===== src/rtl/vga_pkg.sv =====
// Shared constants, FSM state type and burst sizing helper for the VGA line fetcher.
package vga_pkg;

  localparam logic [2:0] AXI_SIZE_16B   = 3'b100;
  localparam logic [1:0] AXI_BURST_INCR = 2'b01;
  localparam int unsigned PAGE_BYTES    = 4096;

  typedef enum logic [1:0] {
    IDLE  = 2'd0,
    ISSUE = 2'd1,
    DRAIN = 2'd2
  } fetch_cs_t;

  // Beats for the next burst: bounded by the 4 KB page edge, the beats left and max_beats.
  function automatic logic [8:0] burst_len(input logic [11:0]   addr_lo,
                                           input logic [9:0]    remaining,
                                           input int unsigned   max_beats);
    logic [12:0] page_bytes;
    logic [9:0]  len;
    page_bytes = 13'(PAGE_BYTES) - {1'b0, addr_lo};
    len        = {1'b0, page_bytes[12:4]};
    if (remaining < len) len = remaining;
    if (10'(max_beats) < len) len = 10'(max_beats);
    return len[8:0];
  endfunction

endpackage


===== src/rtl/vga_line_fetch.sv =====
// Memory-clock AXI4 read-address generator and beat tracker feeding the pixel FIFO.
module vga_line_fetch
  import vga_pkg::*;
#(
  parameter int unsigned ADDR_W    = 27,
  parameter int unsigned DATA_W    = 128,
  parameter int unsigned MAX_BURST = 256,
  parameter int unsigned AXI_ID    = 0
) (
  input  logic              mem_clk,
  input  logic              mem_reset,
  input  logic              req_valid,
  output logic              req_ready,
  input  logic [ADDR_W-1:0] req_addr,
  input  logic [9:0]        req_words,
  output logic [3:0]        mem_arid,
  output logic [ADDR_W-1:0] mem_araddr,
  output logic [7:0]        mem_arlen,
  output logic [2:0]        mem_arsize,
  output logic [1:0]        mem_arburst,
  output logic              mem_arlock,
  output logic              mem_arvalid,
  input  logic              mem_arready,
  input  logic              mem_rvalid,
  input  logic [DATA_W-1:0] mem_rdata,
  input  logic [1:0]        mem_rresp,
  input  logic              mem_rlast,
  output logic              mem_rready,
  output logic              fifo_wr_en,
  output logic [DATA_W-1:0] fifo_din,
  input  logic              fifo_full,
  output logic              line_done,
  output logic              line_err
);

  fetch_cs_t         state, state_nxt;
  logic [ADDR_W-1:0] cur_addr;
  logic [9:0]        remaining;
  logic [9:0]        expected;
  logic [9:0]        beats_rcvd;
  logic [9:0]        beats_nxt;
  logic [8:0]        ar_beats;
  logic [ADDR_W-1:0] ar_step;
  logic              ar_fire;
  logic              count_en;
  logic              unused_ok;

  assign mem_arid    = 4'(AXI_ID);
  assign mem_arsize  = AXI_SIZE_16B;
  assign mem_arburst = AXI_BURST_INCR;
  assign mem_arlock  = 1'b0;

  assign req_ready  = (state == IDLE);
  assign mem_rready = ~fifo_full;
  assign fifo_wr_en = mem_rvalid & mem_rready;
  assign fifo_din   = mem_rdata;

  // Address advance reuses the registered arlen so it always matches the burst just accepted.
  assign ar_fire   = mem_arvalid & mem_arready;
  assign ar_beats  = {1'b0, mem_arlen} + 9'd1;
  assign ar_step   = ADDR_W'({ar_beats, 4'b0000});
  assign count_en  = (state != IDLE) && fifo_wr_en;
  assign beats_nxt = beats_rcvd + {9'd0, count_en};

  assign unused_ok = ^{mem_rlast, req_addr[3:0]};

  always_ff @(posedge mem_clk or negedge mem_reset) begin
    if (!mem_reset) state <= IDLE;
    else            state <= state_nxt;
  end

  always_comb begin
    state_nxt = state;
    case (state)
      IDLE:    if (req_valid && (req_words != '0)) state_nxt = ISSUE;
      ISSUE:   if (ar_fire && (remaining == {1'b0, ar_beats})) state_nxt = DRAIN;
      DRAIN:   if (beats_nxt == expected) state_nxt = IDLE;
      default: state_nxt = IDLE;
    endcase
  end

  always_ff @(posedge mem_clk or negedge mem_reset) begin
    if (!mem_reset) begin
      cur_addr    <= '0;
      remaining   <= '0;
      expected    <= '0;
      beats_rcvd  <= '0;
      mem_araddr  <= '0;
      mem_arlen   <= '0;
      mem_arvalid <= 1'b0;
      line_done   <= 1'b0;
      line_err    <= 1'b0;
    end else begin
      line_done <= 1'b0;
      case (state)
        IDLE: begin
          if (req_valid) begin
            cur_addr   <= {req_addr[ADDR_W-1:4], 4'b0000};
            remaining  <= req_words;
            expected   <= req_words;
            beats_rcvd <= '0;
            line_err   <= 1'b0;
            line_done  <= (req_words == '0);
          end
        end
        ISSUE: begin
          // arvalid low marks a fresh burst to size; it stays low one cycle after each handshake.
          if (!mem_arvalid) begin
            mem_araddr  <= cur_addr;
            mem_arlen   <= 8'(burst_len(cur_addr[11:0], remaining, MAX_BURST) - 9'd1);
            mem_arvalid <= 1'b1;
          end else if (mem_arready) begin
            mem_arvalid <= 1'b0;
            cur_addr    <= cur_addr + ar_step;
            remaining   <= remaining - {1'b0, ar_beats};
          end
        end
        DRAIN: begin
          if (beats_nxt == expected) line_done <= 1'b1;
        end
        default: ;
      endcase
      if (count_en) begin
        beats_rcvd <= beats_nxt;
        if (mem_rresp != 2'b00) line_err <= 1'b1;
      end
    end
  end

endmodule


===== config.mk =====
export PLATFORM = ihp-sg13g2
export DESIGN_NAME = vga_line_fetch
export DESIGN_NICKNAME = d
export VERILOG_FILES = /design/src/rtl/vga_pkg.sv /design/src/rtl/vga_line_fetch.sv
export SDC_FILE = /design/constraint.sdc
export NUM_CORES = 1
export LEC_CHECK = 0
export ABC_AREA = 1
export BUFFER_PORTS_ARGS = -buffer_cell sg13g2_buf_2
export CAP_MARGIN = 20
export CORE_MARGIN = 25
export CORE_UTILIZATION = 42
export CTS_CLUSTER_DIAMETER = 30
export DETAILED_ROUTE_END_ITERATION = 8
export MAX_ROUTING_LAYER = Metal4
export PLACE_DENSITY = 0.78
export REMOVE_ABC_BUFFERS = 1
export SYNTH_ARGS = -nofsm -noshare
export SYNTH_HDL_FRONTEND = slang
export SYNTH_SLANG_ARGS = --single-unit

===== constraint.sdc =====
create_clock -name mem_clk -period 2 [get_ports mem_clk]
set_input_delay 0.1 -clock mem_clk [delete_from_list [all_inputs] [get_ports mem_clk]]
set_output_delay 0.1 -clock mem_clk [all_outputs]
set_load 0.01 [all_outputs]

==> results of run 1 <==
where the power goes:
group	total, uW	internal (uW)	switching [uW]
Combinational	4430	1830	2600
Clock	1780	1210	575
Sequential	3870	3510	354
layout by cell type (no fill, tap or decap), types with 9 or more instances in the layout:
cell / n
buf_1: 112
nand2_1: 102
buf_2: 87
dfrbpq_1: 85
inv_1: 82
o21ai_1: 80
a21oi_1: 60
nor2_1: 59
xnor2_1: 36
nand3_1: 23
nand2_2: 20
nand2b_1: 19
buf_16: 16
nor2_2: 15
xor2_1: 15
tielo: 12
dlygate4sd3_1: 10
nand4_1: 9
per-stage QoR:
step                      utilization [%]  TNS [ns]  hold slack, ns  total power [uW]
after CTS                            48.3         0         0.00296              9710
after global placement               44.3         0           0.200              7720
after floorplan                         -    -64.45           0.197              6460
final                                50.1    -0.148          0.0206             10100
after detailed placement             44.3    -0.147           0.200              7840
after global routing                 50.1     -2.14         0.00219             10700
cell families after synthesis:
| group | count (synthesis) | share of synthesized area (%) |
|---|---|---|
| simple gates | 276 | 20.9 |
| buf+inv | 252 | 16.1 |
| compound gates | 165 | 14.6 |
| flops | 89 | 40.7 |
| xor+xnor | 51 | 6.91 |
| mux | 4 | 0.677 |
| other cells | 2 | 0.135 |
timing repair:
item | CTS | global route
endpoints found under the hold margin | 10 | 0
setup buffers | 3 | 33
gates resized for setup | 4 | 47
endpoints found under the setup margin | 8 | 22
pin swaps | 5 | 20
gates cloned | 0 | 0
hold buffers | 10 | 0
layer usage:
layer | global-route usage (%) | vias up
Metal1 | - | 2757
Metal2 | 22.2 | 2601
Metal3 | 25.7 | 97
Metal4 | 0.0490 | 0
Metal5 | - | -
sequential cells by signal, indices dropped and copies added (netlist names), 2 cells and up:
name	cells
beats_rcvd	10
mem_arlen	8
expected	10
cur_addr	23
state	2
remaining	10
mem_araddr	23
worst paths after layout:
| kind | slack (ns) | cells after the start | endpoint |
|---|---|---|---|
| hold reg to reg | 0.29 | 2 | beats_rcvd[6] |
| setup reg to reg | -0.07 | 23 | mem_arlen[7] |
| max in group asynchronous | 1.34 | 4 | expected[0] |
| hold / removal | 0.02 | 3 | cur_addr[6] |
| min in group asynchronous | 0.05 | 1 | expected[8] |
| setup / recovery | -0.07 | 23 | mem_arlen[7] |
cell type report:
class	instances	area share (%)
repair buffers	213	15.0
inverters	82	3.75
flip-flops and latches	89	35.4
tie cells	14	0.824
multi-input cells	496	38.6
clock inverters	7	0.309
clock buffers	17	6.08
critical path: stages, from the launching register on:
cell	delay, ns
dfrbpq_2	0.19
nor2_2	0.10
buf_2	0.11
buf_1	0.08
xnor2_1	0.10
nand2_1	0.07
nand2_1	0.05
nand2_1	0.05
nand2_1	0.04
nand2_1	0.05
nand2_1	0.05
nand2_2	0.06
nand2_2	0.04
nand2_2	0.05
nand2_2	0.05
buf_1	0.09
nand3_1	0.10
nand2_2	0.06
nand3_1	0.12
nor3_2	0.17
buf_1	0.11
nand4_1	0.09
nand3_1	0.07
nand2_1	0.06
==> out/results.ini, run 1 <==
[placement]
numPlacedInstances = 848
dp.final_hpwl_mm = 33.3
placement.setup.worst_slack_ns = -0.0418
place_area_um2 = 10900
gp_routability_congestion = 0.733
io_buffers = 77

[clock_network]
path_clk_slew_ns = 0.03
cts_tree = done
clock_sinks = 89
cts_inserted_buffers = 17
worst_skew_pair.late_latency_ns = 0.30
cts.htree.levels = 4
cts.root.buffer_cell = buf_8
cts_max_path_buffers = 2

[min_path]
critical_hold_path_startpoint = req_addr[6]
min-delay-path-class = in -> reg

[global_routing]
globalRouteTotalUtil_pct = 16.8
grt_pass1_vias = 5329
overflow = 0
grt_first_pass_wirelength_mm = 54.2
antenna_found_initial = 0
grt_start_max_net_pins = 17

[yosys]
netlist_top_cells_area = dfrbpq_1 41%, buf_1 11%, nand2_1 7.9%
proportion_of_netlist_area_held_by_the_largest_area_contributor_pct = 40.7
postSynthRegisterBits = 89
yosysSeqAreaShare_pct = 40.7
synth-main-ff-cell = dfrbpq_1
synth.most_common_cell = buf_1
syn_inst = 839
synth_cell_area_um2 = 10700
post_synth_most_frequent_cells = 164 x buf_1, 117 x nand2_1, 89 x dfrbpq_1
synth_largest_area_cell = dfrbpq_1
synth_warnings = 1
syn_area_per_cell_um2 = 12.8
count_of_cell_types_in_the_netlist = 31

[route]
drtPass1Iterations = 6
detailedRoute.firstIterationViolations = 274
wirelength_metal2_mm = 17.2
wl_per_cell_um = 45.5
antenna_left = 0
routed_wirelength_mm = 41.8
average_via_count_per_standard_cell = 5.94
topRoutingLayerUsed = Metal4
wl_metal3_mm = 24.1
post-route-drc-count = 0
detailroute.via_count = 5455
dr_wl_metal4_um = 532

[cells_and_area]
final-seq-area_um2 = 4370
n_antenna_cell = 0
finalNonFillerCells = 918
final_net_count = 1087
syn2layout_area_growth_pct = 15.0
fillers = 1479
multi_input_area_um2 = 4760
post_route_cells_drive_above_1_share_pct = 18.4
final_area_um2 = 12300

[sta]
fmax_mhz = 484
final_min_period_over_clock_period_pct = 103
fanout_violations = 1
grt_setup_unrepaired = yes
worst_slew_pin_slew_ns = 0.330
clock_skew_ns = 0.00421
final_hold_viol_count = 0
finalMaxSlewViolations = 0
post-route-worst-setup-slack_ns = -0.0652
min_period_ns = 2.07
setup_viol = 5
slew_hr_pct = 86.8

[floorplan]
std_cell_rows = 41
die_w_um = 210
die-height_um = 210
design.portCount = 353
core_um2 = 24600
effective_utilization_at_floorplan_pct = 43.5
tapCellCount = 0
die_area_um2 = 44000

[power_and_ir_drop]
cellPowerDensity_nw_per_um2 = 818
vdd_drop_max_uv = 16200
p_leak_uw = 0.836

[setup_path]
worst-endpoint-required_ns = 2.18
critical_path.reg2reg.startpoint = cur_addr[5]
timing.setup.critical_path_class = reg -> reg
timing.critical_path.fanout_max = 5
endpoint_kind = flop
cp-start-kind = flop
setup.worst_path.start = cur_addr[5]
critical_path_arrival_ns = 2.25

[outcome]
run_status = complete, but fails checks
violations = fanout limit, setup timing

[flow_run]
cap_viol_max_count = 0

(Power assumes the default switching activity.)
==> inputs of run 2 (changes only) <==
- CELL_PAD_IN_SITES_DETAIL_PLACEMENT: not set -> 0
- CELL_PAD_IN_SITES_GLOBAL_PLACEMENT: not set -> 1
- CORE_UTILIZATION: 42 -> 37
- PLACE_DENSITY: 0.78 -> 0.93
- clock period: 2 -> 2.4 ns (I/O delays scaled with it)
==> run 2 against run 1 <==
Compared with the run above:
- the run ends with fanout limit unresolved
- clock power fell by 16%
- via count is 6.8% lower
- worst setup slack better by 0.26 ns
- flip-flop and latch count did not move
- clock skew rose by 0.00082 ns
- critical endpoint is now cur_addr[22]
- largest cell class unchanged
==> out/results.ini, run 2 (same netlist as run 1, synthesis figures left out) <==
[power_and_ir_drop]
cellPowerDensity_nw_per_um2 = 683  ; -17%
p_leak_uw = 1.09  ; +31%
vdd_drop_max_uv = 10400  ; -36%

[global_routing]
overflow = 0  ; unchanged
grt_start_max_net_pins = 17  ; unchanged
globalRouteTotalUtil_pct = 15.6  ; -1.2 points
grt_pass1_vias = 5255  ; -1.4%
grt_first_pass_wirelength_mm = 54.2  ; about the same
antenna_found_initial = 0  ; unchanged

[cells_and_area]
final_net_count = 1016  ; -6.5%
n_antenna_cell = 0  ; unchanged
syn2layout_area_growth_pct = 7.33
post_route_cells_drive_above_1_share_pct = 14.3  ; -4.1 points
final_area_um2 = 11500  ; -6.7%
reg.largest.list = cur_addr: 23 flops, mem_araddr: 23 flops
final_util_pct = 40.8  ; -9.2 points
most_common_cell_after_layout_fill_and_taps_aside = nand2_1
mostFrequentLayoutCells = 117 x nand2_1, 87 x dfrbpq_1, 85 x inv_1
fillers = 1802  ; +22%

[setup_path]
endpoint_kind = flop
crit_top_cell = nand2_1
cp_cell_sequence = nand3_1 -> buf_1 -> buf_1 -> xnor2_1 -> nand2b_1 -> nand2_1 -> nand3_1 -> nand2_1 -> nand3_1 -> nand2_1 -> nand2_2 -> nand2_2 -> nand4_1 -> buf_2 -> nor2_2 -> nand2b_1 -> xnor2_1 -> o21ai_1 -> nand2_1
timing.critical_path.fanout_max = 6  ; +1
worst-endpoint-required_ns = 2.58  ; +0.40 ns
critPathBufInv = 3  ; -1
critical_path.top_delay_family = simple AND/OR/NAND/NOR gates
critical_path_arrival_ns = 2.39  ; +0.14 ns
critical_path.slowest_cell = dfrbpq_2
timing.setup.critical_path_class = reg -> reg
cp-start-kind = flop
timing.critical_path.slowest_cell_delay_ns = 0.22  ; +0.03 ns

[sta]
totalNegativeSetupSlack_ns = 0  ; +0.148 ns
fanout_violations = 1  ; unchanged
clock_skew_ns = 0.00504  ; +0.000822 ns
finalMaxSlewViolations = 0  ; unchanged
final_min_period_over_clock_period_pct = 91.7  ; -12 points
setup_viol = 0  ; -5
holdWs_ns = 0.0233  ; +0.00271 ns
fmax_mhz = 454  ; -6.2%
worst_slew_pin_slew_ns = 0.259  ; -0.0716 ns
slew_hr_pct = 89.7  ; +2.9 points
final_hold_viol_count = 0  ; unchanged
min_period_ns = 2.20  ; +0.137 ns
post-route-worst-setup-slack_ns = 0.198  ; +0.263 ns

[clock_network]
cts.htree.levels = 4  ; unchanged
cts_hold_repair.buffers = 0  ; -10
cts_max_path_buffers = 2  ; unchanged
worst_skew_pair.late_latency_ns = 0.30  ; about the same
cts_inserted_buffers = 17  ; unchanged
clock_sinks = 89  ; unchanged
cts.root.buffer_cell = buf_8
path_clk_slew_ns = 0.03  ; about the same
cts_tree = done

[outcome]
run_status = complete, but fails checks
violations = fanout limit

[floorplan]
die_area_um2 = 48500  ; +10%
die_w_um = 220  ; +5.0%
design.portCount = 353  ; unchanged
tapCellCount = 0  ; unchanged
effective_utilization_at_floorplan_pct = 38.0  ; -5.5 points
die-height_um = 220  ; +5.0%
std_cell_rows = 44  ; +7.3%
core_um2 = 28200  ; +14%

[route]
wl_per_cell_um = 48.8  ; +7.3%
detailedRoute.firstIterationViolations = 303  ; +11%
wirelength_metal2_mm = 16.3  ; -5.3%
routed_wirelength_mm = 41.4  ; -1.0%
antenna_left = 0  ; unchanged
post-route-drc-count = 0  ; unchanged
detailroute.via_count = 5084  ; -6.8%
wl_metal3_mm = 24.8  ; +2.7%
dr_wl_metal4_um = 351  ; -34%
drtPass1Iterations = 6  ; unchanged
average_via_count_per_standard_cell = 6.00  ; +1.0%

[placement]
placement.setup.worst_slack_ns = 0.166  ; +0.208 ns
io_buffers = 77  ; unchanged
place_area_um2 = 10600  ; -2.7%
gp_routability_congestion = 0.696  ; -5.0%
dp.final_hpwl_mm = 33.0  ; -0.71%

[flow_run]
cap_viol_max_count = 0  ; unchanged

[min_path]
min-delay-path-class = in -> reg

[run 2: final cells by class]
type / instances / area [um2] / share of cell area, %
flip-flops and latches: 89 / 4360 / 37.9
clock inverters: 7 / 38.1 / 0.331
multi-input cells: 496 / 4620 / 40.2
repair buffers: 142 / 1180 / 10.2
inverters: 82 / 454 / 3.94
tie cells: 14 / 102 / 0.883
clock buffers: 17 / 749 / 6.51
[run 2: worst min-delay path, cell delays in order]
cell     delay, ns
buf_2         0.06
nand2_1       0.05
o21ai_1       0.06
[run 2: path summary, 6_finish.rpt]
check | cells past startpoint | slack (ns) | start | to
min | 3 | 0.02 | req_valid | state[0]
min reg2reg | 2 | 0.29 | beats_rcvd[2] | beats_rcvd[2]
min in group asynchronous | 1 | 0.07 | mem_reset | line_done
max in group asynchronous | 4 | 1.58 | mem_reset | mem_arlen[2]
max reg2reg | 19 | 0.20 | mem_arlen[0] | cur_addr[22]
max | 19 | 0.20 | mem_arlen[0] | cur_addr[22]
[run 2: layer usage]
metal	global-route usage, %	part of all wire [%]
Metal2	19.5	39
Metal3	24.5	60
Metal4	0.209	0.85
Metal5	-	0
[run 2: stage by stage]
| step | power [uW] | instances |
|---|---|---|
| finish | 7860 | 847 |
| global route | 8400 | 847 |
| CTS | 7880 | 836 |
| detailed placement | 6360 | 812 |
| global placement | 6290 | 812 |
| floorplan | 5390 | 681 |
[run 2: timing repair]
action / CTS / global route
setup buffers: 0 / 11
gates resized for setup: 0 / 6
endpoints found under the setup margin: 0 / 14
[run 2: power breakdown]
part           internal [uW]  total [uW]  switching, uW
sequential              2930        3230            302
combinational           1230        3140           1910
clock                   1010        1490            478
total                   5170        7860           2690
==> inputs of run 3 (changes only) <==
- CORE_UTILIZATION: 37 -> 34
- PLACE_DENSITY: 0.93 -> 0.86
- clock period: 2.4 -> 2.22 ns (I/O delays scaled with it)
==> run 3 against run 2 <==
Compared with the run above:
- the flow still finishes with violations (fanout limit)
- non-clock buffer count is 24 higher
- via count up 0.98%
- die area increased by 6.8%
- utilization decreased by 2.4 points
- highest routed layer unchanged
- final cell count rose by 2.8%
- sequential share of layout area is 1.0 points lower
- hold slack improved by 0.0022 ns
- clock skew is 0.0018 ns lower
- fmax rose by 6.0%
- wire length up 4.0%
- flip-flop and latch count did not move
==> out/results.ini, run 3 (same netlist as run 1, synthesis figures left out) <==
[min_path]
min_path_cells = 3  ; unchanged
critical_hold_path_startpoint = req_words[5]
min-delay-path-class = in -> reg
hold_end = expected[5]

[sta]
finalMaxSlewViolations = 0  ; unchanged
final_hold_viol_count = 0  ; unchanged
fanout_violations = 1  ; unchanged
clock_skew_ns = 0.00324  ; -0.00179 ns
final_min_period_over_clock_period_pct = 93.6  ; +1.8 points
fmax_mhz = 481  ; +6.0%
setup_viol = 0  ; unchanged
worst_slew_pin_slew_ns = 0.336  ; +0.0776 ns
slew_hr_pct = 86.6  ; -3.1 points
min_period_ns = 2.08  ; -0.124 ns
grt_setup_unrepaired = yes
totalNegativeSetupSlack_ns = 0  ; unchanged

[clock_network]
cts.htree.levels = 4  ; unchanged
cts.root.buffer_cell = buf_8
cts_inserted_buffers = 17  ; unchanged
cts_tree = done
worst_skew_pair.late_latency_ns = 0.30  ; about the same
clock_sinks = 89  ; unchanged
path_clk_slew_ns = 0.03  ; about the same
cts_max_path_buffers = 2  ; unchanged

[setup_path]
critical_path_arrival_ns = 2.26  ; -0.13 ns
timing.setup.critical_path_class = reg -> reg
worst_r2r_endpoint = cur_addr[22]
critical_path.reg2reg.startpoint = mem_arlen[0]
timing.critical_path.fanout_max = 5  ; -1
reg2reg_slack_ns = 0.14  ; -0.06 ns
cp-start-kind = flop
endpoint_kind = flop
reg2regPathDepth = 20  ; +1
worst-endpoint-required_ns = 2.40  ; -0.18 ns

[cells_and_area]
n_antenna_cell = 0  ; unchanged
final_net_count = 1040  ; +2.4%
most_common_cell_after_layout_fill_and_taps_aside = nand2_1
final_area_um2 = 11800  ; +2.8%
mostFrequentLayoutCells = 107 x nand2_1, 87 x dfrbpq_1, 85 x buf_2
finalNonFillerCells = 871  ; +2.8%
syn2layout_area_growth_pct = 10.3
fillers = 2010  ; +12%
post_route_cells_drive_above_1_share_pct = 16.3  ; +2.0 points
reg.largest.list = cur_addr: 23 flops, mem_araddr: 23 flops

[power_and_ir_drop]
total_switching_power_uw = 2990  ; +11%
power_report.internal_total_uw = 5700  ; +10%
power_frac_comb_pct = 41.5  ; +1.5 points
power_switching_share_pct = 34.4  ; +0.17 points
cellPowerDensity_nw_per_um2 = 735  ; +7.6%
share_of_power_burned_in_registers_pct = 40.1  ; -1.0 points
vdd_drop_max_uv = 16200  ; +56%
p_leak_uw = 1.24  ; +13%
clock_power_share_pct = 18.5  ; -0.4 points

[floorplan]
die-height_um = 228  ; +3.3%
die_w_um = 228  ; +3.3%
die_area_um2 = 51800  ; +6.8%
std_cell_rows = 46  ; +4.5%
core_um2 = 30800  ; +9.3%
tapCellCount = 0  ; unchanged
effective_utilization_at_floorplan_pct = 34.8  ; -3.2 points
design.portCount = 353  ; unchanged

[route]
dr_wl_metal4_um = 343  ; -2.3%
wirelength_metal2_mm = 17.0  ; +4.5%
wl_per_cell_um = 49.4  ; +1.1%
detailroute.via_count = 5134  ; +0.98%
wl_metal3_mm = 25.7  ; +3.7%
antenna_left = 0  ; unchanged
detailedRoute.firstIterationViolations = 231  ; -24%
average_via_count_per_standard_cell = 5.89  ; -1.8%
drtPass1Iterations = 4  ; -2
post-route-drc-count = 0  ; unchanged
routed_wirelength_mm = 43.0  ; +4.0%

[outcome]
run_status = complete, but fails checks
violations = fanout limit

[flow_run]
cap_viol_max_count = 0  ; unchanged

[placement]
place_area_um2 = 10700  ; +0.68%
io_buffers = 77  ; unchanged
numPlacedInstances = 821  ; +1.1%
gp_routability_congestion = 0.658  ; -5.5%
dp.final_hpwl_mm = 33.6  ; +1.8%

[global_routing]
globalRouteTotalUtil_pct = 15.1  ; -0.50 points
overflow = 0  ; unchanged
grt_pass1_vias = 5304  ; +0.93%
grt_start_max_net_pins = 17  ; unchanged
grt_first_pass_wirelength_mm = 55.5  ; +2.5%
antenna_found_initial = 0  ; unchanged

## run 3: repair_timing
| action | CTS | global route |
|---|---|---|
| hold buffers | 8 | 0 |
| setup buffers | 0 | 18 |
| gates resized for setup | 0 | 22 |
| endpoints found under the setup margin | 0 | 19 |
| endpoints found under the hold margin | 7 | 0 |
## run 3: layout make-up
type                       count  area, um2  area share (%)
clock buffer                  17        749            6.34
clock inverter                 7       38.1           0.322
inverter                      82        455            3.85
multi-input combinational    496       4680            39.6
sequential                    89       4360            36.9
tie                           14        102           0.859
timing repair buffer         166       1430            12.1
## run 3: power by group through the flow
stage	Sequential, uW	Clock [uW]	Combinational [uW]
after floorplan	3480	0	2340
after global placement	3480	0	3400
after detailed placement	3500	0	3460
after CTS	3480	1640	3490
after global routing	3540	1710	4070
final	3480	1600	3600
## run 3: per-layer routing
| metal | up-vias | part of all wire, % | track usage, % |
|---|---|---|---|
| Metal3 | 58 | 60 | 23.9 |
| Metal1 | 2664 | - | - |
| Metal5 | - | 0 | - |
| Metal2 | 2412 | 40 | 18.9 |
| Metal4 | 0 | 0.80 | 0.0510 |
## run 3: worst max-delay path by stage
| stage | to | slack (ns) | from |
|---|---|---|---|
| floorplan | mem_arlen[2] | -1.35 | state[0] |
| global placement | cur_addr[22] | 0.13 | mem_arlen[1] |
| detailed placement | mem_arlen[7] | 0.10 | cur_addr[5] |
| CTS | mem_arlen[7] | 0.06 | cur_addr[5] |
| global route | cur_addr[22] | -0.08 | mem_arlen[0] |
| finish | cur_addr[22] | 0.14 | mem_arlen[0] |
## run 3: stage by stage
step	hold slack, ns	setup WS, ns	utilization, %	power, uW
after floorplan	0.208	-1.35	-	5820
after global placement	0.222	0.130	34.7	6890
after detailed placement	0.222	0.101	34.7	6960
after CTS	0.00623	0.0565	37.7	8610
after global routing	0.0106	-0.0768	38.4	9320
final	0.0255	0.142	38.4	8690
## run 3: critical path: stages (launching register included)
cell and delay (ns):
dfrbpq_2 0.21, nand3_1 0.17, buf_2 0.15, nand3_1 0.08, nand2_2 0.08, nor2_2 0.07, nor2b_1 0.06, nand2_1 0.05
nand3_1 0.09, nand2_1 0.07, nand3_1 0.08, nand2_1 0.05, nand2_2 0.05, nand2_2 0.04, nand4_1 0.09, buf_2 0.13
nor2_2 0.11, nand2b_1 0.11, xnor2_1 0.11, o21ai_1 0.10, nand2_1 0.05
